Note: the PDK is modified. The flow below ran on ASAP7 with modified .lib files, in which the cells' delays, pin capacitances and power were randomly rescaled. The results are therefore not those of the original ASAP7. The other PDK files (.lef, .gds, wire RC) are unchanged.

===== src/rtl/mem_access_pkg.sv =====
// Shared constants, bus payload type and opcode helpers for the MEM stage.
package mem_access_pkg;

    localparam int unsigned DATA_W = 32;
    localparam int unsigned REG_W  = 5;
    localparam int unsigned OP_W   = 8;
    localparam int unsigned EXC_W  = 32;

    localparam logic [OP_W-1:0] EXE_LB_OP  = 8'b1110_0000;
    localparam logic [OP_W-1:0] EXE_LH_OP  = 8'b1110_0001;
    localparam logic [OP_W-1:0] EXE_LW_OP  = 8'b1110_0011;
    localparam logic [OP_W-1:0] EXE_LBU_OP = 8'b1110_0100;
    localparam logic [OP_W-1:0] EXE_LHU_OP = 8'b1110_0101;
    localparam logic [OP_W-1:0] EXE_SB_OP  = 8'b1110_1000;
    localparam logic [OP_W-1:0] EXE_SH_OP  = 8'b1110_1001;
    localparam logic [OP_W-1:0] EXE_SW_OP  = 8'b1110_1011;

    localparam int unsigned EXC_ADEL = 4;
    localparam int unsigned EXC_ADES = 5;

    localparam logic [1:0] SIZE_BYTE = 2'd0;
    localparam logic [1:0] SIZE_HALF = 2'd1;
    localparam logic [1:0] SIZE_WORD = 2'd2;

    localparam logic [REG_W-1:0]  NOP_REG_ADDR  = '0;
    localparam logic              WRITE_DISABLE = 1'b0;
    localparam logic [DATA_W-1:0] ZERO_WORD     = '0;

    typedef struct packed {
        logic              wr;
        logic [1:0]        size;
        logic [31:0]       addr;
        logic [DATA_W-1:0] wdata;
    } bus_req_t;

    function automatic logic is_load_op(input logic [OP_W-1:0] op);
        return op inside {EXE_LB_OP, EXE_LBU_OP, EXE_LH_OP, EXE_LHU_OP, EXE_LW_OP};
    endfunction

    function automatic logic is_store_op(input logic [OP_W-1:0] op);
        return op inside {EXE_SB_OP, EXE_SH_OP, EXE_SW_OP};
    endfunction

    function automatic logic [1:0] op_size(input logic [OP_W-1:0] op);
        case (op)
            EXE_LB_OP, EXE_LBU_OP, EXE_SB_OP: return SIZE_BYTE;
            EXE_LH_OP, EXE_LHU_OP, EXE_SH_OP: return SIZE_HALF;
            default:                          return SIZE_WORD;
        endcase
    endfunction

endpackage


===== src/rtl/mem_access_if.sv =====
// SRAM-like data bus with separate address and data handshakes.
interface mem_access_if #(
    parameter int unsigned ADDR_W = 32
);
    logic              data_req;
    logic              data_wr;
    logic [1:0]        data_size;
    logic [ADDR_W-1:0] data_addr;
    logic [31:0]       data_wdata;
    logic              data_addr_ok;
    logic              data_data_ok;
    logic [31:0]       data_rdata;

    modport master (
        output data_req, data_wr, data_size, data_addr, data_wdata,
        input  data_addr_ok, data_data_ok, data_rdata
    );

    modport slave (
        input  data_req, data_wr, data_size, data_addr, data_wdata,
        output data_addr_ok, data_data_ok, data_rdata
    );
endinterface


===== src/rtl/mem_align.sv =====
// Byte-lane steering for stores, load extract/extend, and alignment check.
module mem_align
    import mem_access_pkg::*;
(
    input  logic [OP_W-1:0]   aluop,
    input  logic [1:0]        addr_lo,
    input  logic [DATA_W-1:0] reg2,
    input  logic [DATA_W-1:0] rdata,
    output logic [DATA_W-1:0] store_data_c,
    output logic [DATA_W-1:0] load_data_c,
    output logic              misalign_c
);
    logic [7:0]  byte_sel;
    logic [15:0] half_sel;
    logic [1:0]  size;

    always_comb begin
        size     = op_size(aluop);
        half_sel = addr_lo[1] ? rdata[31:16] : rdata[15:0];
        case (addr_lo)
            2'd1:    byte_sel = rdata[15:8];
            2'd2:    byte_sel = rdata[23:16];
            2'd3:    byte_sel = rdata[31:24];
            default: byte_sel = rdata[7:0];
        endcase

        case (size)
            SIZE_BYTE: store_data_c = {4{reg2[7:0]}};
            SIZE_HALF: store_data_c = {2{reg2[15:0]}};
            default:   store_data_c = reg2;
        endcase

        case (aluop)
            EXE_LB_OP:  load_data_c = {{24{byte_sel[7]}}, byte_sel};
            EXE_LBU_OP: load_data_c = {24'h0, byte_sel};
            EXE_LH_OP:  load_data_c = {{16{half_sel[15]}}, half_sel};
            EXE_LHU_OP: load_data_c = {16'h0, half_sel};
            default:    load_data_c = rdata;
        endcase

        misalign_c = (is_load_op(aluop) || is_store_op(aluop)) &&
                     (((size == SIZE_HALF) && addr_lo[0]) ||
                      ((size == SIZE_WORD) && (addr_lo != 2'd0)));
    end
endmodule


===== src/rtl/mem_access.sv =====
// MEM pipeline stage: bus loads/stores with stall, alignment exceptions and
// zero-latency pass-through of non-memory results.
module mem_access
    import mem_access_pkg::*;
#(
    parameter int unsigned ADDR_W      = 32,
    parameter int unsigned KEEP_CYCLES = 0
) (
    input  logic              clk,
    input  logic              rst,
    input  logic              flush,
    input  logic              advance,
    input  logic [REG_W-1:0]  mem_wd_i,
    input  logic              mem_wreg_i,
    input  logic [DATA_W-1:0] mem_wdata_i,
    input  logic [OP_W-1:0]   mem_aluop_i,
    input  logic [31:0]       mem_addr_i,
    input  logic [DATA_W-1:0] mem_reg2_i,
    input  logic [EXC_W-1:0]  mem_except_type_i,
    mem_access_if.master      bus,
    output logic [REG_W-1:0]  wd_o,
    output logic              wreg_o,
    output logic [DATA_W-1:0] wdata_o,
    output logic [EXC_W-1:0]  except_type_o,
    output logic [31:0]       bad_vaddr_o,
    output logic              stallreq
);
    localparam logic [2:0] ST_IDLE  = 3'd0;
    localparam logic [2:0] ST_REQ   = 3'd1;
    localparam logic [2:0] ST_WAIT  = 3'd2;
    localparam logic [2:0] ST_DONE  = 3'd3;
    localparam logic [2:0] ST_DRAIN = 3'd4;

    if (KEEP_CYCLES > 0) begin : g_keep_reserved
    end

    logic [2:0]        state_q, state_d;
    logic [DATA_W-1:0] rdata_q, rdata_d;
    bus_req_t          bus_q, bus_d;

    logic              is_load, is_store, misalign, valid_mem, access_ok;
    logic [DATA_W-1:0] store_data, load_data;

    mem_align u_align (
        .aluop        (mem_aluop_i),
        .addr_lo      (mem_addr_i[1:0]),
        .reg2         (mem_reg2_i),
        .rdata        (bus.data_rdata),
        .store_data_c (store_data),
        .load_data_c  (load_data),
        .misalign_c   (misalign)
    );

    assign is_load   = is_load_op(mem_aluop_i);
    assign is_store  = is_store_op(mem_aluop_i);
    assign valid_mem = (is_load || is_store) && !misalign && (mem_except_type_i == '0);
    assign access_ok = valid_mem && !flush;

    // State, captured load value and the held bus request
    always_ff @(posedge clk) begin
        if (rst) begin
            state_q <= ST_IDLE;
            rdata_q <= '0;
            bus_q   <= '0;
        end else begin
            state_q <= state_d;
            rdata_q <= rdata_d;
            bus_q   <= bus_d;
        end
    end

    always_comb begin
        state_d = state_q;
        rdata_d = rdata_q;
        bus_d   = bus_q;
        case (state_q)
            ST_IDLE: begin
                if (access_ok) begin
                    state_d = ST_REQ;
                    bus_d   = '{wr: is_store, size: op_size(mem_aluop_i),
                                addr: mem_addr_i, wdata: store_data};
                end
            end
            ST_REQ: begin
                // An accepted request must have its data phase drained on flush
                if (flush) begin
                    if (bus.data_addr_ok && !bus.data_data_ok) state_d = ST_DRAIN;
                    else                                        state_d = ST_IDLE;
                end else if (bus.data_addr_ok) begin
                    if (bus.data_data_ok) begin
                        state_d = ST_DONE;
                        rdata_d = load_data;
                    end else begin
                        state_d = ST_WAIT;
                    end
                end
            end
            ST_WAIT: begin
                if (flush) begin
                    state_d = bus.data_data_ok ? ST_IDLE : ST_DRAIN;
                end else if (bus.data_data_ok) begin
                    state_d = ST_DONE;
                    rdata_d = load_data;
                end
            end
            ST_DONE: begin
                if (flush || advance) state_d = ST_IDLE;
            end
            ST_DRAIN: begin
                if (bus.data_data_ok) state_d = ST_IDLE;
            end
            default: state_d = ST_IDLE;
        endcase
    end

    assign bus.data_req   = (state_q == ST_REQ);
    assign bus.data_wr    = bus_q.wr;
    assign bus.data_size  = bus_q.size;
    assign bus.data_addr  = ADDR_W'(bus_q.addr);
    assign bus.data_wdata = bus_q.wdata;

    // Outputs toward MEM/WB follow the stage inputs with no added latency
    always_comb begin
        wd_o          = NOP_REG_ADDR;
        wreg_o        = WRITE_DISABLE;
        wdata_o       = ZERO_WORD;
        except_type_o = '0;
        bad_vaddr_o   = '0;
        stallreq      = 1'b0;
        if (!rst) begin
            wd_o    = mem_wd_i;
            wreg_o  = mem_wreg_i && !misalign && !flush;
            wdata_o = is_load ? rdata_q : mem_wdata_i;
            if (!flush) begin
                except_type_o = mem_except_type_i;
                if (misalign) begin
                    except_type_o[EXC_ADEL] = except_type_o[EXC_ADEL] | is_load;
                    except_type_o[EXC_ADES] = except_type_o[EXC_ADES] | is_store;
                    bad_vaddr_o             = mem_addr_i;
                end
            end
            stallreq = (state_q == ST_DRAIN) ||
                       (access_ok && ((state_q == ST_IDLE) || (state_q == ST_REQ) ||
                                      (state_q == ST_WAIT)));
        end
    end
endmodule


===== src/flat_wrapper.sv =====
// flat-port wrapper written by rule: the top's interface ports become plain ports
module mem_access_flat import mem_access_pkg::*;
#(
    parameter int unsigned ADDR_W      = 32,
    parameter int unsigned KEEP_CYCLES = 0
)
  (clk, rst, flush, advance, mem_wd_i, mem_wreg_i, mem_wdata_i, mem_aluop_i, mem_addr_i, mem_reg2_i, mem_except_type_i, wd_o, wreg_o, wdata_o, except_type_o, bad_vaddr_o, stallreq, bus_data_req, bus_data_wr, bus_data_size, bus_data_addr, bus_data_wdata, bus_data_addr_ok, bus_data_data_ok, bus_data_rdata);
  mem_access_if #(.ADDR_W(ADDR_W)) bus_i ();
  input  logic clk;
  input  logic rst;
  input  logic flush;
  input  logic advance;
  input  logic [REG_W-1:0] mem_wd_i;
  input  logic mem_wreg_i;
  input  logic [DATA_W-1:0] mem_wdata_i;
  input  logic [OP_W-1:0] mem_aluop_i;
  input  logic [31:0] mem_addr_i;
  input  logic [DATA_W-1:0] mem_reg2_i;
  input  logic [EXC_W-1:0] mem_except_type_i;
  output logic [REG_W-1:0] wd_o;
  output logic wreg_o;
  output logic [DATA_W-1:0] wdata_o;
  output logic [EXC_W-1:0] except_type_o;
  output logic [31:0] bad_vaddr_o;
  output logic stallreq;
  output wire logic [$bits(bus_i.data_req)-1:0] bus_data_req;
  output wire logic [$bits(bus_i.data_wr)-1:0] bus_data_wr;
  output wire logic [$bits(bus_i.data_size)-1:0] bus_data_size;
  output wire logic [$bits(bus_i.data_addr)-1:0] bus_data_addr;
  output wire logic [$bits(bus_i.data_wdata)-1:0] bus_data_wdata;
  input wire logic [$bits(bus_i.data_addr_ok)-1:0] bus_data_addr_ok;
  input wire logic [$bits(bus_i.data_data_ok)-1:0] bus_data_data_ok;
  input wire logic [$bits(bus_i.data_rdata)-1:0] bus_data_rdata;
  assign bus_data_req = bus_i.data_req;
  assign bus_data_wr = bus_i.data_wr;
  assign bus_data_size = bus_i.data_size;
  assign bus_data_addr = bus_i.data_addr;
  assign bus_data_wdata = bus_i.data_wdata;
  assign bus_i.data_addr_ok = bus_data_addr_ok;
  assign bus_i.data_data_ok = bus_data_data_ok;
  assign bus_i.data_rdata = bus_data_rdata;
  mem_access #(.ADDR_W(ADDR_W), .KEEP_CYCLES(KEEP_CYCLES)) u_core (.clk(clk), .rst(rst), .flush(flush), .advance(advance), .mem_wd_i(mem_wd_i), .mem_wreg_i(mem_wreg_i), .mem_wdata_i(mem_wdata_i), .mem_aluop_i(mem_aluop_i), .mem_addr_i(mem_addr_i), .mem_reg2_i(mem_reg2_i), .mem_except_type_i(mem_except_type_i), .bus(bus_i), .wd_o(wd_o), .wreg_o(wreg_o), .wdata_o(wdata_o), .except_type_o(except_type_o), .bad_vaddr_o(bad_vaddr_o), .stallreq(stallreq));
endmodule

===== config.mk =====
export PLATFORM = asap7
export DESIGN_NAME = mem_access_flat
export DESIGN_NICKNAME = d
export VERILOG_FILES = /design/src/rtl/mem_access_pkg.sv /design/src/rtl/mem_access_if.sv /design/src/rtl/mem_align.sv /design/src/rtl/mem_access.sv /design/src/flat_wrapper.sv
export SDC_FILE = /design/constraint.sdc
export NUM_CORES = 1
export LEC_CHECK = 0
export BC_NLDM_LIB_FILES = /design/modified/asap7sc7p5t_AO_RVT_FF_nldm_211120.lib /design/modified/asap7sc7p5t_INVBUF_RVT_FF_nldm_220122.lib /design/modified/asap7sc7p5t_OA_RVT_FF_nldm_211120.lib /design/modified/asap7sc7p5t_SIMPLE_RVT_FF_nldm_211120.lib /design/modified/asap7sc7p5t_SEQ_RVT_FF_nldm_220123.lib
export CAP_MARGIN = 20
export CORE_ASPECT_RATIO = 0.5
export CORE_MARGIN = 1
export CORE_UTILIZATION = 45
export CORNER = BC
export CTS_CLUSTER_SIZE = 30
export DETAILED_ROUTE_END_ITERATION = 8
export DONT_BUFFER_PORTS = 1
export MAX_ROUTING_LAYER = M5
export PLACE_DENSITY_LB_ADDON = 0.25
export SETUP_SLACK_MARGIN = 5.0
export SYNTH_ARGS = -nofsm -noshare
export SYNTH_HDL_FRONTEND = slang
export SYNTH_SLANG_ARGS = --single-unit

===== constraint.sdc =====
# times in ps, capacitances in fF
create_clock -name clk -period 460 [get_ports clk]
set_input_delay 69 -clock clk [delete_from_list [all_inputs] [get_ports clk]]
set_output_delay 69 -clock clk [all_outputs]
set_load 2 [all_outputs]

===== asap7_excerpts/config.mk =====
# Some lines of asap7/config.mk
# A value set with ?= is a default, which the design's own settings replace.
export DONT_USE_CELLS          = *x1p*_ASAP7* *xp*_ASAP7*
export DONT_USE_CELLS          += SDF* ICG*
export MIN_ROUTING_LAYER       ?= M2
export MIN_CLK_ROUTING_LAYER   ?= M4
export MAX_ROUTING_LAYER       ?= M7

===== asap7_excerpts/tech.lef =====
# Some lines of asap7/lef/asap7_tech_1x_201209.lef
LAYER M1
  TYPE ROUTING ;
  DIRECTION VERTICAL ;
  PITCH 0.036 ;
  WIDTH 0.018 ;
END M1
LAYER M2
  TYPE ROUTING ;
  DIRECTION HORIZONTAL ;
  WIDTH 0.018 ;
  PITCH 0.045 0.036 ;
END M2
LAYER M3
  TYPE ROUTING ;
  DIRECTION VERTICAL ;
  PITCH 0.036 ;
  WIDTH 0.018 ;
END M3
LAYER M4
  TYPE ROUTING ;
  DIRECTION HORIZONTAL ;
  PITCH 0.048 ;
  WIDTH 0.024 ;
END M4
LAYER M5
  TYPE ROUTING ;
  DIRECTION VERTICAL ;
  PITCH 0.048 ;
  WIDTH 0.024 ;
END M5
LAYER M6
  TYPE ROUTING ;
  DIRECTION HORIZONTAL ;
  PITCH 0.064 ;
  WIDTH 0.032 ;
END M6
LAYER M7
  TYPE ROUTING ;
  DIRECTION VERTICAL ;
  PITCH 0.064 ;
  WIDTH 0.032 ;
  TYPE ROUTING ;
  DIRECTION VERTICAL ;
END M7
# Some lines of asap7/lef/asap7sc7p5t_28_R_1x_220121a.lef
SITE asap7sc7p5t
  CLASS CORE ;
  SIZE 0.054 BY 0.270 ;
END asap7sc7p5t

===== asap7_excerpts/setRC.tcl =====
# Some lines of asap7/setRC.tcl
# kohm/um and fF/um, for estimates until the routed wires are extracted.
set_layer_rc -layer M2 -resistance 4.62311E-02 -capacitance 1.84542E-01
set_layer_rc -layer M3 -resistance 3.63251E-02 -capacitance 1.53955E-01
set_layer_rc -layer M4 -resistance 2.03083E-02 -capacitance 1.89434E-01
set_layer_rc -layer M5 -resistance 1.93005E-02 -capacitance 1.71593E-01
set_layer_rc -layer M6 -resistance 1.18619E-02 -capacitance 1.76146E-01
set_layer_rc -layer M7 -resistance 1.25311E-02 -capacitance 1.47030E-01
set_wire_rc -signal -resistance 3.23151E-02 -capacitance 1.73323E-01
set_wire_rc -clock -resistance 5.13971E-02 -capacitance 1.44549E-01

===== asap7_excerpts/modified/cells.lib =====
/* Modified .lib (not the original ASAP7 values) */
/* An excerpt, not the whole library; the values are the modified ones that the flow read. It holds,
   for a selection of cell families, the type with the most total area after synthesis of the first
   run. It also covers part of the worst setup path after synthesis of the first run. Delay tables
   are given for some arcs of that path, cut to the rows and columns near its slews and loads.
   Further tables are examples, with their first few index points only. Units and nominal
   conditions, the same in each file, are given once. Everything else is left out. */
/* /design/modified/asap7sc7p5t_AO_RVT_FF_nldm_211120.lib (modified) */
library (asap7sc7p5t_AO_RVT_FF_nldm_211120) {
  delay_model : table_lookup;
  capacitive_load_unit (1,ff);
  leakage_power_unit : "1pW";
  time_unit : "1ps";
  voltage_unit : "1V";
  nom_voltage : 0.77;
  lu_table_template (delay_template_7x7_x1) {
    variable_1 : input_net_transition;
    variable_2 : total_output_net_capacitance;
  }
  cell (AO21x2_ASAP7_75t_R) {
    area : 0.10206;
    pin (Y) {
      direction : output;
      function : "(A1 * A2) + (B)";
      timing () {
        related_pin : "A2";
        timing_sense : positive_unate;
        timing_type : combinational;
        cell_fall (delay_template_7x7_x1) {
          index_1 ("5, 10");
          index_2 ("2.88, 5.76, 11.52");
          values ( \
            "16.7093, 20.2808, 26.5637", \
            "17.8644, 21.4496, 27.7241" \
          );
        }
      }
    }
    pin (A1) {
      direction : input;
      capacitance : 0.576261;
    }
    pin (A2) {
      direction : input;
      capacitance : 0.591069;
    }
    pin (B) {
      direction : input;
      capacitance : 0.591304;
    }
  }
  cell (AOI21x1_ASAP7_75t_R) {
    area : 0.11664;
    pin (Y) {
      direction : output;
      function : "(!A1 * !B) + (!A2 * !B)";
      timing () {
        related_pin : "A1";
        timing_sense : negative_unate;
        timing_type : combinational;
        cell_rise (delay_template_7x7_x1) {
          index_1 ("10, 20, 40");
          index_2 ("5.76, 11.52");
          values ( \
            "18.5553, 31.3317", \
            "20.5708, 33.4079", \
            "24.4377, 37.3947" \
          );
        }
      }
    }
    pin (A1) {
      direction : input;
      capacitance : 1.153;
    }
    pin (A2) {
      direction : input;
      capacitance : 1.01349;
    }
    pin (B) {
      direction : input;
      capacitance : 1.15471;
    }
  }
  cell (AOI221x1_ASAP7_75t_R) {
    area : 0.20412;
    leakage_power () {
      value : 69.7702;
    }
    pin (Y) {
      direction : output;
      function : "(!A1 * !B1 * !C) + (!A1 * !B2 * !C) + (!A2 * !B1 * !C) + (!A2 * !B2 * !C)";
    }
    pin (A1) {
      direction : input;
      capacitance : 0.907367;
    }
    pin (A2) {
      direction : input;
      capacitance : 0.864629;
    }
    pin (B1) {
      direction : input;
      capacitance : 0.909594;
    }
    pin (B2) {
      direction : input;
      capacitance : 0.871594;
    }
    pin (C) {
      direction : input;
      capacitance : 0.886607;
    }
  }
}
/* /design/modified/asap7sc7p5t_INVBUF_RVT_FF_nldm_220122.lib (modified) */
library (asap7sc7p5t_INVBUF_RVT_FF_nldm_211120) {
  lu_table_template (delay_template_7x7_x1) {
    variable_1 : input_net_transition;
    variable_2 : total_output_net_capacitance;
  }
  cell (BUFx2_ASAP7_75t_R) {
    area : 0.0729;
    leakage_power () {
      value : 164.39;
    }
    pin (Y) {
      direction : output;
      function : "A";
    }
    pin (A) {
      direction : input;
      capacitance : 0.611665;
    }
  }
  cell (BUFx6f_ASAP7_75t_R) {
    area : 0.1458;
    pin (Y) {
      direction : output;
      function : "A";
      timing () {
        related_pin : "A";
        timing_sense : positive_unate;
        timing_type : combinational;
        cell_fall (delay_template_7x7_x1) {
          index_1 ("5, 10, 20");
          index_2 ("5.76, 11.52, 23.04");
          values ( \
            "13.0271, 15.713, 20.4777", \
            "14.6844, 17.3901, 22.1452", \
            "17.723, 20.3791, 25.1315" \
          );
        }
      }
    }
    pin (A) {
      direction : input;
      capacitance : 1.41315;
    }
  }
  cell (INVx1_ASAP7_75t_R) {
    area : 0.04374;
    leakage_power () {
      value : 38.161;
    }
    pin (Y) {
      direction : output;
      function : "!A";
      timing () {
        related_pin : "A";
        timing_sense : negative_unate;
        timing_type : combinational;
        cell_rise (delay_template_7x7_x1) {
          index_1 ("5, 10");
          index_2 ("0.72, 1.44");
          values ( \
            "4.7877, 6.60815", \
            "6.15016, 8.15834" \
          );
        }
      }
    }
    pin (A) {
      direction : input;
      capacitance : 0.786273;
    }
  }
}
/* /design/modified/asap7sc7p5t_OA_RVT_FF_nldm_211120.lib (modified) */
library (asap7sc7p5t_OA_RVT_FF_nldm_211120) {
  lu_table_template (delay_template_7x7_x1) {
    variable_1 : input_net_transition;
    variable_2 : total_output_net_capacitance;
  }
  cell (OA211x2_ASAP7_75t_R) {
    area : 0.11664;
    leakage_power () {
      value : 262.589;
    }
    pin (Y) {
      direction : output;
      function : "(A1 * B * C) + (A2 * B * C)";
      timing () {
        related_pin : "A1";
        timing_sense : positive_unate;
        timing_type : combinational;
        cell_rise (delay_template_7x7_x1) {
          index_1 ("5, 10, 20");
          index_2 ("1.44, 2.88, 5.76");
          values ( \
            "18.7782, 21.5762, 26.1974", \
            "20.1553, 22.8605, 27.5039", \
            "22.8067, 25.5775, 30.2035" \
          );
        }
      }
    }
    pin (A1) {
      direction : input;
      capacitance : 0.622341;
    }
    pin (A2) {
      direction : input;
      capacitance : 0.655982;
    }
    pin (B) {
      direction : input;
      capacitance : 0.50257;
    }
    pin (C) {
      direction : input;
      capacitance : 0.51435;
    }
  }
}
/* /design/modified/asap7sc7p5t_SIMPLE_RVT_FF_nldm_211120.lib (modified) */
library (asap7sc7p5t_SIMPLE_RVT_FF_nldm_250407) {
  lu_table_template (delay_template_7x7) {
    variable_1 : input_net_transition;
    variable_2 : total_output_net_capacitance;
  }
  power_lut_template (power_template_7x7) {
    variable_1 : input_transition_time;
    variable_2 : total_output_net_capacitance;
  }
  cell (AND2x2_ASAP7_75t_R) {
    area : 0.08748;
    cell_leakage_power : 166.329;
    leakage_power () {
      value : 166.329;
    }
    pin (Y) {
      direction : output;
      function : "(A * B)";
      internal_power () {
        related_pin : "B";
        rise_power (power_template_7x7) {
          index_1 ("5, 10");
          index_2 ("1.44, 2.88");
          values ( \
            "0.56015, 0.578855", \
            "0.55168, 0.56803" \
          );
        }
      }
    }
    pin (A) {
      direction : input;
      capacitance : 0.582493;
    }
    pin (B) {
      direction : input;
      capacitance : 0.594321;
    }
  }
  cell (AND2x4_ASAP7_75t_R) {
    area : 0.1458;
    pin (Y) {
      direction : output;
      function : "(A * B)";
      timing () {
        related_pin : "B";
        timing_sense : positive_unate;
        timing_type : combinational;
        cell_rise (delay_template_7x7) {
          index_1 ("5, 10, 20");
          index_2 ("2.88, 5.76");
          values ( \
            "14.6112, 17.207", \
            "16.1266, 18.7183", \
            "18.8079, 21.415" \
          );
        }
      }
    }
    pin (A) {
      direction : input;
      capacitance : 1.16214;
    }
    pin (B) {
      direction : input;
      capacitance : 1.11992;
    }
  }
  cell (NAND2x1_ASAP7_75t_R) {
    area : 0.08748;
    cell_leakage_power : 173.794;
    leakage_power () {
      value : 173.794;
    }
    pin (Y) {
      direction : output;
      function : "(!A) + (!B)";
      timing () {
        related_pin : "A";
        timing_sense : negative_unate;
        timing_type : combinational;
        cell_rise (delay_template_7x7) {
          index_1 ("5, 10, 20");
          index_2 ("0.72, 1.44, 2.88");
          values ( \
            "5.50601, 6.92761, 9.691", \
            "6.66973, 8.09982, 10.882", \
            "8.72895, 10.4305, 13.3224" \
          );
        }
      }
    }
    pin (A) {
      direction : input;
      capacitance : 1.17609;
    }
    pin (B) {
      direction : input;
      capacitance : 1.1778;
    }
  }
  cell (NOR2x1_ASAP7_75t_R) {
    area : 0.08748;
    cell_leakage_power : 71.5617;
    leakage_power () {
      value : 71.5617;
    }
    pin (Y) {
      direction : output;
      function : "(!A * !B)";
      timing () {
        related_pin : "A";
        timing_sense : negative_unate;
        timing_type : combinational;
        cell_rise (delay_template_7x7) {
          index_1 ("5, 10, 20");
          index_2 ("0.72, 1.44");
          values ( \
            "6.86443, 8.7756", \
            "8.09743, 10.0696", \
            "9.68593, 12.0373" \
          );
        }
      }
    }
    pin (A) {
      direction : input;
      capacitance : 1.14391;
    }
    pin (B) {
      direction : input;
      capacitance : 1.1594;
    }
  }
  cell (OR4x1_ASAP7_75t_R) {
    area : 0.10206;
    pin (Y) {
      direction : output;
      function : "(A) + (B) + (C) + (D)";
      timing () {
        related_pin : "D";
        timing_sense : positive_unate;
        timing_type : combinational;
        cell_fall (delay_template_7x7) {
          index_1 ("10, 20, 40");
          index_2 ("0.72, 1.44, 2.88");
          values ( \
            "16.8143, 18.6547, 21.664", \
            "17.7783, 19.6237, 22.6329", \
            "19.2993, 21.1839, 24.2365" \
          );
        }
      }
    }
    pin (A) {
      direction : input;
      capacitance : 0.518975;
    }
    pin (B) {
      direction : input;
      capacitance : 0.48478;
    }
    pin (C) {
      direction : input;
      capacitance : 0.483744;
    }
    pin (D) {
      direction : input;
      capacitance : 0.49805;
    }
  }
  cell (OR5x1_ASAP7_75t_R) {
    area : 0.11664;
    cell_leakage_power : 75.0222;
    leakage_power () {
      value : 75.0222;
    }
    pin (Y) {
      direction : output;
      function : "(A) + (B) + (C) + (D) + (E)";
      internal_power () {
        related_pin : "E";
        rise_power (power_template_7x7) {
          index_1 ("5, 10, 20");
          index_2 ("0.72, 1.44, 2.88");
          values ( \
            "0.235621, 0.242223, 0.249449", \
            "0.236336, 0.24255, 0.250019", \
            "0.233771, 0.238365, 0.245071" \
          );
        }
      }
    }
    pin (A) {
      direction : input;
      capacitance : 0.448199;
    }
    pin (B) {
      direction : input;
      capacitance : 0.412758;
    }
    pin (C) {
      direction : input;
      capacitance : 0.411174;
    }
    pin (D) {
      direction : input;
      capacitance : 0.411495;
    }
    pin (E) {
      direction : input;
      capacitance : 0.443703;
    }
  }
}
/* /design/modified/asap7sc7p5t_SEQ_RVT_FF_nldm_220123.lib (modified) */
library (asap7sc7p5t_SEQ_RVT_FF_nldm_220123) {
  lu_table_template (delay_template_7x7) {
    variable_1 : input_net_transition;
    variable_2 : total_output_net_capacitance;
  }
  power_lut_template (passive_power_template_7x1) {
    variable_1 : input_transition_time;
  }
  cell (DFFHQNx1_ASAP7_75t_R) {
    area : 0.2916;
    leakage_power () {
      value : 339.071;
    }
    pin (QN) {
      direction : output;
      function : "IQN";
      timing () {
        related_pin : "CLK";
        timing_sense : non_unate;
        timing_type : rising_edge;
        cell_rise (delay_template_7x7) {
          index_1 ("5, 10, 20");
          index_2 ("0.72, 1.44, 2.88");
          values ( \
            "33.4174, 36.7153, 42.1076", \
            "34.9745, 38.2331, 43.6315", \
            "37.5128, 40.8128, 46.204" \
          );
        }
      }
    }
    pin (CLK) {
      direction : input;
      capacitance : 0.51157;
      internal_power () {
        when : "(!D * !QN)";
        fall_power (passive_power_template_7x1) {
          index_1 ("5, 10, 20");
          values ( \
            "0.562052, 0.557515, 0.553478" \
          );
        }
      }
    }
    pin (D) {
      direction : input;
      capacitance : 0.608923;
    }
    ff (IQN,IQNN) {
      clocked_on : "CLK";
      next_state : "!D";
    }
  }
}

# results with the modified .lib
======== Word-level counts from Yosys, hierarchy flattened ========
Cells that the tools add are included.
word-level totals
  bits in registers ....................... 102
  output and inout bits ................... 171
  logic and storage cells ................. 96
  input bits .............................. 180
cells by class
  eq/ne operators ......................... 25
  reduce and logical (&&, ||, !) cells .... 31
  bitwise operators ....................... 2
  mux-type cells .......................... 32
operators with widths
  cell                                                    count
  2-to-1 mux 32 bit                                       11
  case mux 32 bit (2 select lines)                        2
  case mux 32 bit (4 select lines)                        1
  == test 8 bit (second input constant)                   8
  logical NOT 32 bit                                      1
  2-to-1 mux 3 bit                                        9
  case mux 8 bit (3 select lines)                         1
  2-to-1 mux 16 bit                                       1
  case mux 3 bit (5 select lines)                         1
  logical AND 1 bit                                       10
  == test 2 bit (second input constant)                   3
  == test 3 x 2 -> 1 bit (second input constant)          2
  logical OR 1 bit                                        6
  inequality test 2 x 1 -> 1 bit (second input constant)  3
  inequality test 2 bit (second input constant)           3
  OR reduction 3 bit                                      2
  2-to-1 mux 5 bit                                        1
  AND reduction 5 bit                                     1
  nonzero test 5 bit                                      1
  == test 2 x 1 -> 1 bit (second input constant)          2
  case mux 2 bit (2 select lines)                         1
  AND reduction 4 bit                                     1
  nonzero test 2 bit                                      2
  == test 3 x 1 -> 1 bit (second input constant)          1
  other kinds (11)                                        16

======== Longest topological paths before layout ========
Gate-level depths: netlist of the first run.
  depth in word-level cells ............... 14
  depth in mapped cells ................... 9
  gate-level depth less buffers ........... 5

======== Cells and area by module ========
Synthesis of the first run repeated with hierarchy kept, for this count alone.
unflattened totals
  cell total of the unflattened synthesis .. 887
  area total of the unflattened synthesis .. 103.460 um2
modules (own cells, without submodules)
  module      sequential area each (um2)  cells each  area an instance (um2)  times used
  mem_access  29.743                      681         82.785                  1
  mem_align   0.000                       206         20.674                  1

======== Least setup slack after synthesis of the first run ========
Ideal clock, no wire load.
  path kind ............................... input-to-output
  from .................................... input port mem_aluop_i[2]
  to ...................................... output port bad_vaddr_o[0]
  arrival ................................. 228.8 ps
  slack ................................... 162.2 ps
  path buffers ............................ 3
  data required time ...................... 391.0 ps
  stages .................................. 8
  path through ............................ BUFx6f > AO21x2 > OR4x1 > BUFx6f > AOI21x1 > AND3x2 > BUFx6f > AND2x4
on the way
  word-level cells in the longest chain between the ends .. 10
  elaborated cells between the ends (all ways) .. 23
  those cells by class .................... eq/ne (10); mux (4); reduce/logical (9)
RTL lines
  what                                                            RTL line                                                          source
  start, declared                                                 flat_wrapper.sv:16                                                input logic [OP_W-1:0] mem_aluop_i;
  == test 8 bit (on tied branches)                                mem_access_pkg.sv:41, mem_access_pkg.sv:45, mem_access_pkg.sv:37
  OR reduction 3 bit                                              mem_access_pkg.sv:45                                              case (op)
  case mux 2 bit (2 select lines)                                 mem_access_pkg.sv:45
  == test 2 x 1 -> 1 bit / == test 2 bit (equally long branches)  mem_align.sv:42, mem_align.sv:43
  logical AND 1 bit (on tied branches)                            mem_align.sv:42, mem_align.sv:43
  logical OR 1 bit                                                mem_align.sv:42                                                   (((size == SIZE_HALF) && addr_lo[0]) ||
  logical AND 1 bit *                                             mem_align.sv:41                                                   misalign_c = (is_load_op(aluop) || is_store_op(aluop)) &&
  2-to-1 mux 32 bit *                                             mem_access.sv:136                                                 if (misalign) begin
  2-to-1 mux 32 bit *                                             mem_access.sv:134                                                 if (!flush) begin
  2-to-1 mux 32 bit *                                             mem_access.sv:130                                                 if (!rst) begin
  end, declared                                                   flat_wrapper.sv:24                                                output logic [31:0] bad_vaddr_o;
Every way passes the cells marked *; elsewhere a longest branch is shown, timed or not.

======== Worst setup path in the final report of the first run ========
  from .................................... input port rst
  to ...................................... output port bad_vaddr_o[31]
on the way
  word-level cells in the longest chain between the ends .. 1
RTL lines
  what               RTL line            source
  start, declared    flat_wrapper.sv:10  input logic rst;
  2-to-1 mux 32 bit  mem_access.sv:130
Every way passes these cells.

======== The excerpt's cells in the synthesized netlist of the first run ========
cells by type
  cell type         count  area of all instances (um2)
  DFFHQNx1          102    29.743
  OR5x1             87     10.148
  AND2x2            109    9.535
  OA211x2           78     9.098
  BUFx2             80     5.832
  INVx1             106    4.636
  NAND2x1           45     3.937
  NOR2x1            42     3.674
  AOI221x1          16     3.266
  AND2x4            11     1.604
  OR4x1             12     1.225
  AOI21x1           10     1.166
  BUFx6f            6      0.875
  AO21x2            2      0.204
  other types (25)  186    20.820
  all cells         892    105.763

======== Slew, load and delay along the worst setup path after synthesis of the first run ========
Ideal clock, no wire load.
launch
  path kind ............................... input-to-output
  input arrival ........................... 69.0 ps
arc by arc
  cell type  arc      transitions   input transition (ps)  load capacitance (fF)  arc delay (ps)  arrival at the output (ps)
  BUFx6f     A to Y   fall to fall  0.0                    6.31                   11.6            80.6
  AO21x2     A2 to Y  fall to fall  8.5                    3.79                   18.7            99.3
  OR4x1      D to Y   fall to fall  12.0                   1.41                   18.8            118.1
  BUFx6f     A to Y   fall to fall  8.7                    9.83                   16.2            134.2
  AOI21x1    A1 to Y  fall to rise  11.5                   7.35                   22.4            156.6
  AND3x2     B to Y   rise to rise  41.3                   5.43                   35.7            192.3
  BUFx6f     A to Y   rise to rise  23.6                   11.18                  20.0            212.3
  AND2x4     B to Y   rise to rise  14.6                   2.00                   16.6            228.8
end of the path
  arrival ................................. 228.8 ps
  data required time ...................... 391.0 ps
  slack ................................... 162.2 ps

# results with the modified .lib
==> results of run 1 <==
==> report_power, final <==
group / internal [mW] / switching, mW
logic: 0.0304 / 0.0406
clock network: 0.0935 / 0.128
registers: 0.257 / 0.000000258
total: 0.381 / 0.168
==> cell usage after synthesis <==
cell | count | area (sq um)
BUFx2 | 80 | 5.83
AOI21x1 | 10 | 1.17
AO211x2 | 2 | 0.467
AND5x2 | 1 | 0.292
NOR3x1 | 3 | 0.481
AO222x2 | 6 | 1.05
AO221x1 | 1 | 0.146
OR2x4 | 5 | 0.583
AND3x2 | 1 | 0.102
AOI211x1 | 3 | 0.525
OA31x2 | 1 | 0.219
BUFx12f | 3 | 0.787
INVx1 | 106 | 4.64
OR5x1 | 87 | 10.1
DFFHQNx1 | 102 | 29.7
OR3x1 | 15 | 1.31
AO21x2 | 2 | 0.204
OR3x4 | 1 | 0.131
OR3x2 | 1 | 0.102
OR2x2 | 16 | 1.40
BUFx3 | 3 | 0.262
AO21x1 | 20 | 1.75
OR4x2 | 1 | 0.117
OAI21x1 | 27 | 3.15
AND2x4 | 11 | 1.60
OA211x2 | 78 | 9.10
AND5x1 | 12 | 1.40
AOI221x1 | 16 | 3.27
NAND2x1 | 45 | 3.94
AO22x1 | 1 | 0.131
BUFx6f | 6 | 0.875
OA21x2 | 37 | 3.78
NOR2x1 | 42 | 3.67
NOR3x2 | 1 | 0.292
AND2x2 | 109 | 9.54
AND4x1 | 9 | 0.919
AO32x1 | 1 | 0.117
OR4x1 | 12 | 1.22
AND3x1 | 15 | 1.31
==> path summary, 6_finish.rpt <==
path | from | to | slack, ps | cells past startpoint
worst min-delay path | bus_data_rdata[20] | u_core.rdata_q[20]$_SDFFE_PP0P_ | 27 | 2
worst min register to register | u_core.bus.data_wdata[26]$_SDFFE_PP0P_ | u_core.bus.data_wdata[26]$_SDFFE_PP0P_ | 42 | 2
worst max-delay path | rst | bad_vaddr_o[31] | 91 | 3
worst max register to register | u_core.state_q[1]$_SDFFE_PP0P_ | u_core.rdata_q[13]$_SDFFE_PP0P_ | 207 | 6
==> kinds of logic (layout without fill, tap and decap cells) <==
family          count (synthesis)  count (layout)  synth area share
compound gates                205             205             0.237
buf+inv                       198             126             0.117
simple gates                  387             387             0.365
flops                         102             102             0.281
==> cells in the final DEF (no fill, tap or decap), types with 2 or more instances in the layout <==
master / n
AO222x2: 6
INVx2: 2
NAND2x1: 45
BUFx3: 3
INVx1: 105
AND2x4: 11
AOI21x1: 10
OR4x1: 12
AND2x2: 109
OA21x2: 37
NOR3x1: 3
OAI21x1: 27
OR2x4: 5
AOI221x1: 16
AO211x2: 2
OA211x2: 78
OR2x2: 16
AND4x1: 9
NOR2x1: 42
BUFx8: 11
DFFHQNx1: 102
OR5x1: 87
AND5x1: 12
AOI211x1: 3
OR3x1: 15
AO21x2: 2
AO21x1: 20
INVx4: 2
AND3x1: 15
==> stage by stage <==
step	std cells	power, mW	hold slack, ps	utilization
final	898	0.549	27.4	0.453
after global routing	898	0.567	24.1	0.453
after CTS	898	0.552	23.6	0.453
after detailed placement	882	0.337	40.8	0.442
after global placement	882	0.336	41.2	0.442
after floorplan	892	0.341	39.9	-
==> worst reg2reg max path, stage by stage, from the launching register on <==
cell	delay [ps]
DFFHQNx1	61
INVx1	22
AND2x2	24
OAI21x1	14
BUFx3	39
AO21x1	60
OA211x2	25
==> metal layers <==
metal	vias to the layer above	GRT usage	wire length, um
M7	-	-	0
M6	0	-	0
M5	0	0.0656	314
M4	275	0.0658	430
M3	791	0.190	1190
M2	4278	0.243	1020
M1	3051	-	-
==> registers in the layout (all words and copies together) (netlist names) <==
name / cells
u_core.rdata_q: 32
u_core.bus.data_wr: 1
u_core.bus.data_size: 2
u_core.state_q: 3
u_core.bus.data_wdata: 32
u_core.bus.data_addr: 32
==> area by class of cell <==
type                            instances  area, sq um
Timing Repair Buffer                    4        0.408
Inverter                              106         4.65
Clock inverter                          5        0.656
Fill cell                            1119          125
Multi-Input combinational cell        592         63.6
Tap cell                               78         2.27
Clock buffer                           11         1.92
Sequential cell                       102         29.7
==> results.py, run 1 <==
metrics = {
    "outcome": {
        "outcome": "complete, no violations",
    },
    "die": {
        "io_pins": 351,
        "start_util": 0.464,
        "die_height_um": 12.8,
        "placementRows": 39,
        "die-area_sq_um": 304,
        "die_w_um": 23.7,
        "core-area_sq_um": 228,
    },
    "sta": {
        "final-max-slew-violation-count": 0,
        "finalSetupViolations": 0,
        "fin_crit_ps": 369,
        "hold_viol": 0,
        "slew-limit-headroom": 0.398,
        "rsz0062_at_grt": "no",
        "setup_slack_ps": 90.9,
        "worst_pin_slew_ps": 193,
        "setup-tns-final_ps": 0,
        "min_period_over_period": 0.802,
        "timing.fmax_mhz": 2710,
        "skew_ps": 1.86,
    },
    "worst_setup_path": {
        "endpoint_kind": "primary output",
        "cpMaxStageDelayCell": "NOR2x1",
        "slowest_delay_ps": 77,
        "path_class": "in2out",
        "crit_buf_inv": 0,
        "crit_fanout": 59,
        "crit_chain": "NOR2x1 -> AND3x2 -> AND2x2",
        "path_delay_family": "simple AND/OR/NAND/NOR gates",
        "cp-start-kind": "input port",
        "cp.required_ps": 391,
        "arrival_ps": 300,
    },
    "place": {
        "dpl_cell_area_sq_um": 101,
        "place_congestion": 0.658,
        "io_buffers": 0,
        "pre_cts_slack_ps": 122,
        "hpwlAfterDp_mm": 2.18,
    },
    "detailed_routing": {
        "viasPerCell": 9.35,
        "drt_wl_total_mm": 2.95,
        "initialDrtViolationCount": 273,
        "wl_per_cell_um": 3.29,
        "route.detailed.drc": 0,
        "drtAntennaViolNets": 0,
        "via_count": 8395,
        "dr.pass1.iters": 4,
    },
    "yosys": {
        "ys_warn_count": 1,
        "ys_types": 39,
        "synth-seq-area-share": 0.281,
        "avgSynthCellArea_sq_um": 0.119,
        "syn_area_sq_um": 106,
        "ys_seq_elements": 102,
        "synth_cells": 892,
        "syn_nets": 1072,
    },
    "finish": {
        "antenna_cells": 0,
        "drive_above_1_share": 0.359,
        "num-nets-final": 995,
        "finish.instance_area_sq_um": 103,
        "areaGrowthSynthToFinish_pct": -2.34,
    },
    "clock_tree": {
        "clk_latency_ps": 42,
        "cts_htree_levels": 3,
        "cts_hold_buf": 0,
        "cts_setup_buffers": 0,
        "cts_resized": 0,
        "cts.sinks": 102,
        "cts_buffers": 9,
        "cts_root_buf": "BUFx8",
        "clockBufferDepth": 2,
        "cts_tree": "built",
        "cts.clk_slew.worst_paths_ps": 15,
    },
    "global_route": {
        "grt_pass1_wl_mm": 4.34,
        "grt_pass1_vias": 7672,
        "grt_start_max_net_pins": 71,
        "grt_use_total": 0.147,
        "grt_overflow": 0,
    },
    "power_and_ir_drop": {
        "p_leak_nw": 127,
        "p_per_area_nw_per_um2": 5320,
        "ir_worst_vdd_mv": 3.53,
    },
    "hold_path": {
        "hold_path.class": "in2reg",
    },
    "job": {
        "drv_cap": 0,
    },
}
(Power assumes the default switching activity.)
==> run 2, diff against run 1 <==
==> constraint.sdc (replaced) <==
# times in ps, capacitances in fF
create_clock -name clk -period 380 [get_ports clk]
set_input_delay 57 -clock clk [delete_from_list [all_inputs] [get_ports clk]]
set_output_delay 57 -clock clk [all_outputs]
set_load 2 [all_outputs]
# results with the modified .lib
==> results.py, run 2 (synthesized netlist as in run 1, its figures left out) <==
metrics = {
    "global_route": {
        "grt_pass1_vias": 7614,
        "grt_overflow": 0,
        "grt_use_total": 0.148,
        "grt_pass1_wl_mm": 4.35,
        "grt_start_max_net_pins": 71,
    },
    "worst_setup_path": {
        "reg2reg_depth": 6,
        "r2r-end": "u_core.rdata_q[10]$_SDFFE_PP0P_",
        "arrival_ps": 240,
        "crit_buf_inv": 1,
        "cpMaxStageDelayCell": "AND3x2",
        "crit_fanout": 32,
        "slowest_delay_ps": 57,
        "r2r-start": "u_core.state_q[1]$_SDFFE_PP0P_",
        "crit_chain": "INVx1 -> OR4x1 -> AOI21x1 -> AND3x2 -> AND2x2",
        "path_delay_family": "simple AND/OR/NAND/NOR gates",
        "path_class": "in2out",
        "endpoint_kind": "primary output",
        "cp.required_ps": 323,
        "cp-start-kind": "input port",
        "reg2reg_slack_ps": 145,
        "cp.depth": 5,
    },
    "clock_tree": {
        "cts.clk_slew.worst_paths_ps": 15,
        "cts_tree": "built",
        "cts_root_buf": "BUFx8",
        "cts.sinks": 102,
        "cts_setup_buffers": 0,
        "cts_hold_buf": 0,
        "cts_resized": 0,
        "clk_latency_ps": 43,
        "cts_buffers": 9,
        "clockBufferDepth": 2,
        "cts_htree_levels": 3,
    },
    "hold_path": {
        "hold_path.class": "in2reg",
        "hold_path_startpoint": "bus_data_rdata[20]",
        "hold_path_end": "u_core.rdata_q[20]$_SDFFE_PP0P_",
        "worstHoldPathCells": 2,
    },
    "sta": {
        "final-max-slew-violation-count": 0,
        "setup-tns-final_ps": 0,
        "hold_viol": 0,
        "finalSetupViolations": 0,
        "timing.fmax_mhz": 3370,
        "min_period_over_period": 0.781,
        "fin_crit_ps": 297,
        "skew_ps": 1.99,
        "rsz0062_at_grt": "no",
        "slew-limit-headroom": 0.480,
        "worst_pin_slew_ps": 167,
    },
    "place": {
        "hpwlAfterDp_mm": 2.22,
        "io_buffers": 0,
        "place_congestion": 0.668,
        "dpl_cell_area_sq_um": 101,
    },
    "finish": {
        "areaGrowthSynthToFinish_pct": -1.64,
        "antenna_cells": 0,
        "drive_above_1_share": 0.363,
        "num-nets-final": 1001,
        "finish.instance_area_sq_um": 104,
        "mostFrequentLayoutCell": "AND2x2",
        "fill_cells": 1174,
        "final_cell_mix": "AND2x2 (109), INVx1 (105), DFFHQNx1 (102)",
    },
    "detailed_routing": {
        "route.m4.wl_um": 405,
        "drt_wl_total_mm": 2.97,
        "initialDrtViolationCount": 317,
        "viasPerCell": 9.25,
        "m3_length_mm": 1.17,
        "via_count": 8361,
        "top_layer": "M5",
        "route.detailed.drc": 0,
        "drtAntennaViolNets": 0,
        "wl_per_cell_um": 3.28,
        "m2_length_mm": 1.06,
        "dr.pass1.iters": 4,
    },
    "die": {
        "die-area_sq_um": 304,
        "core-area_sq_um": 228,
        "io_pins": 351,
        "placementRows": 39,
        "die_height_um": 12.8,
        "die_w_um": 23.7,
        "start_util": 0.464,
    },
    "outcome": {
        "outcome": "complete, no violations",
    },
    "power_and_ir_drop": {
        "p_leak_nw": 128,
        "ir_worst_vdd_mv": 5.11,
        "p_per_area_nw_per_um2": 6570,
    },
    "job": {
        "drv_cap": 0,
    },
}
-- run 2: layer usage --
metal  up-vias  global-route usage
M1        3064                   -
M2        4313               0.248
M3         701               0.185
M4         283              0.0650
M5           0              0.0693
M6           0                   -
M7           -                   -
-- run 2: worst reg2reg max path: stages (launching register included) --
cell      delay, ps
DFFHQNx1         61
INVx1            23
AND2x2           24
OAI21x1          13
BUFx3            47
AO21x1           35
OA211x2          25
-- run 2: worst max-delay path by stage --
stage,start,end,slack (ps)
5_1_grt,mem_aluop_i[7],bad_vaddr_o[21],74
3_3_place_gp,mem_aluop_i[7],bad_vaddr_o[31],90
2_1_floorplan,mem_aluop_i[2],bad_vaddr_o[0],106
3_5_place_dp,mem_aluop_i[7],bad_vaddr_o[31],85
6_report,mem_aluop_i[7],bad_vaddr_o[29],83
4_1_cts,mem_aluop_i[7],bad_vaddr_o[31],85
-- run 2: per-stage QoR --
step | hold WS (ps) | total power [mW] | utilization | setup WS [ps] | std cells
finish | 14.4 | 0.683 | 0.456 | 83.0 | 904
global route | 11.3 | 0.704 | 0.456 | 74.2 | 904
CTS | 11.7 | 0.687 | 0.456 | 85.0 | 904
detailed placement | 40.7 | 0.407 | 0.444 | 85.1 | 888
global placement | 41.1 | 0.406 | 0.444 | 90.5 | 888
floorplan | 39.9 | 0.413 | - | 106 | 892
-- run 2: cell type report --
cell class,instances,area (sq um),area share
clock inverter,5,0.671,0.00645
tap,78,2.27,0.0219
clock buffer,11,2.07,0.0199
sequential,102,29.7,0.286
multi-input combinational,592,63.6,0.612
inverter,106,4.65,0.0447
timing repair buffer,10,0.991,0.00953
-- run 2: power breakdown --
group          leakage [nW]  internal [mW]  switching, mW
Sequential             37.9          0.311    0.000000315
Combinational          86.6         0.0366         0.0489
Clock                  3.96          0.124          0.163
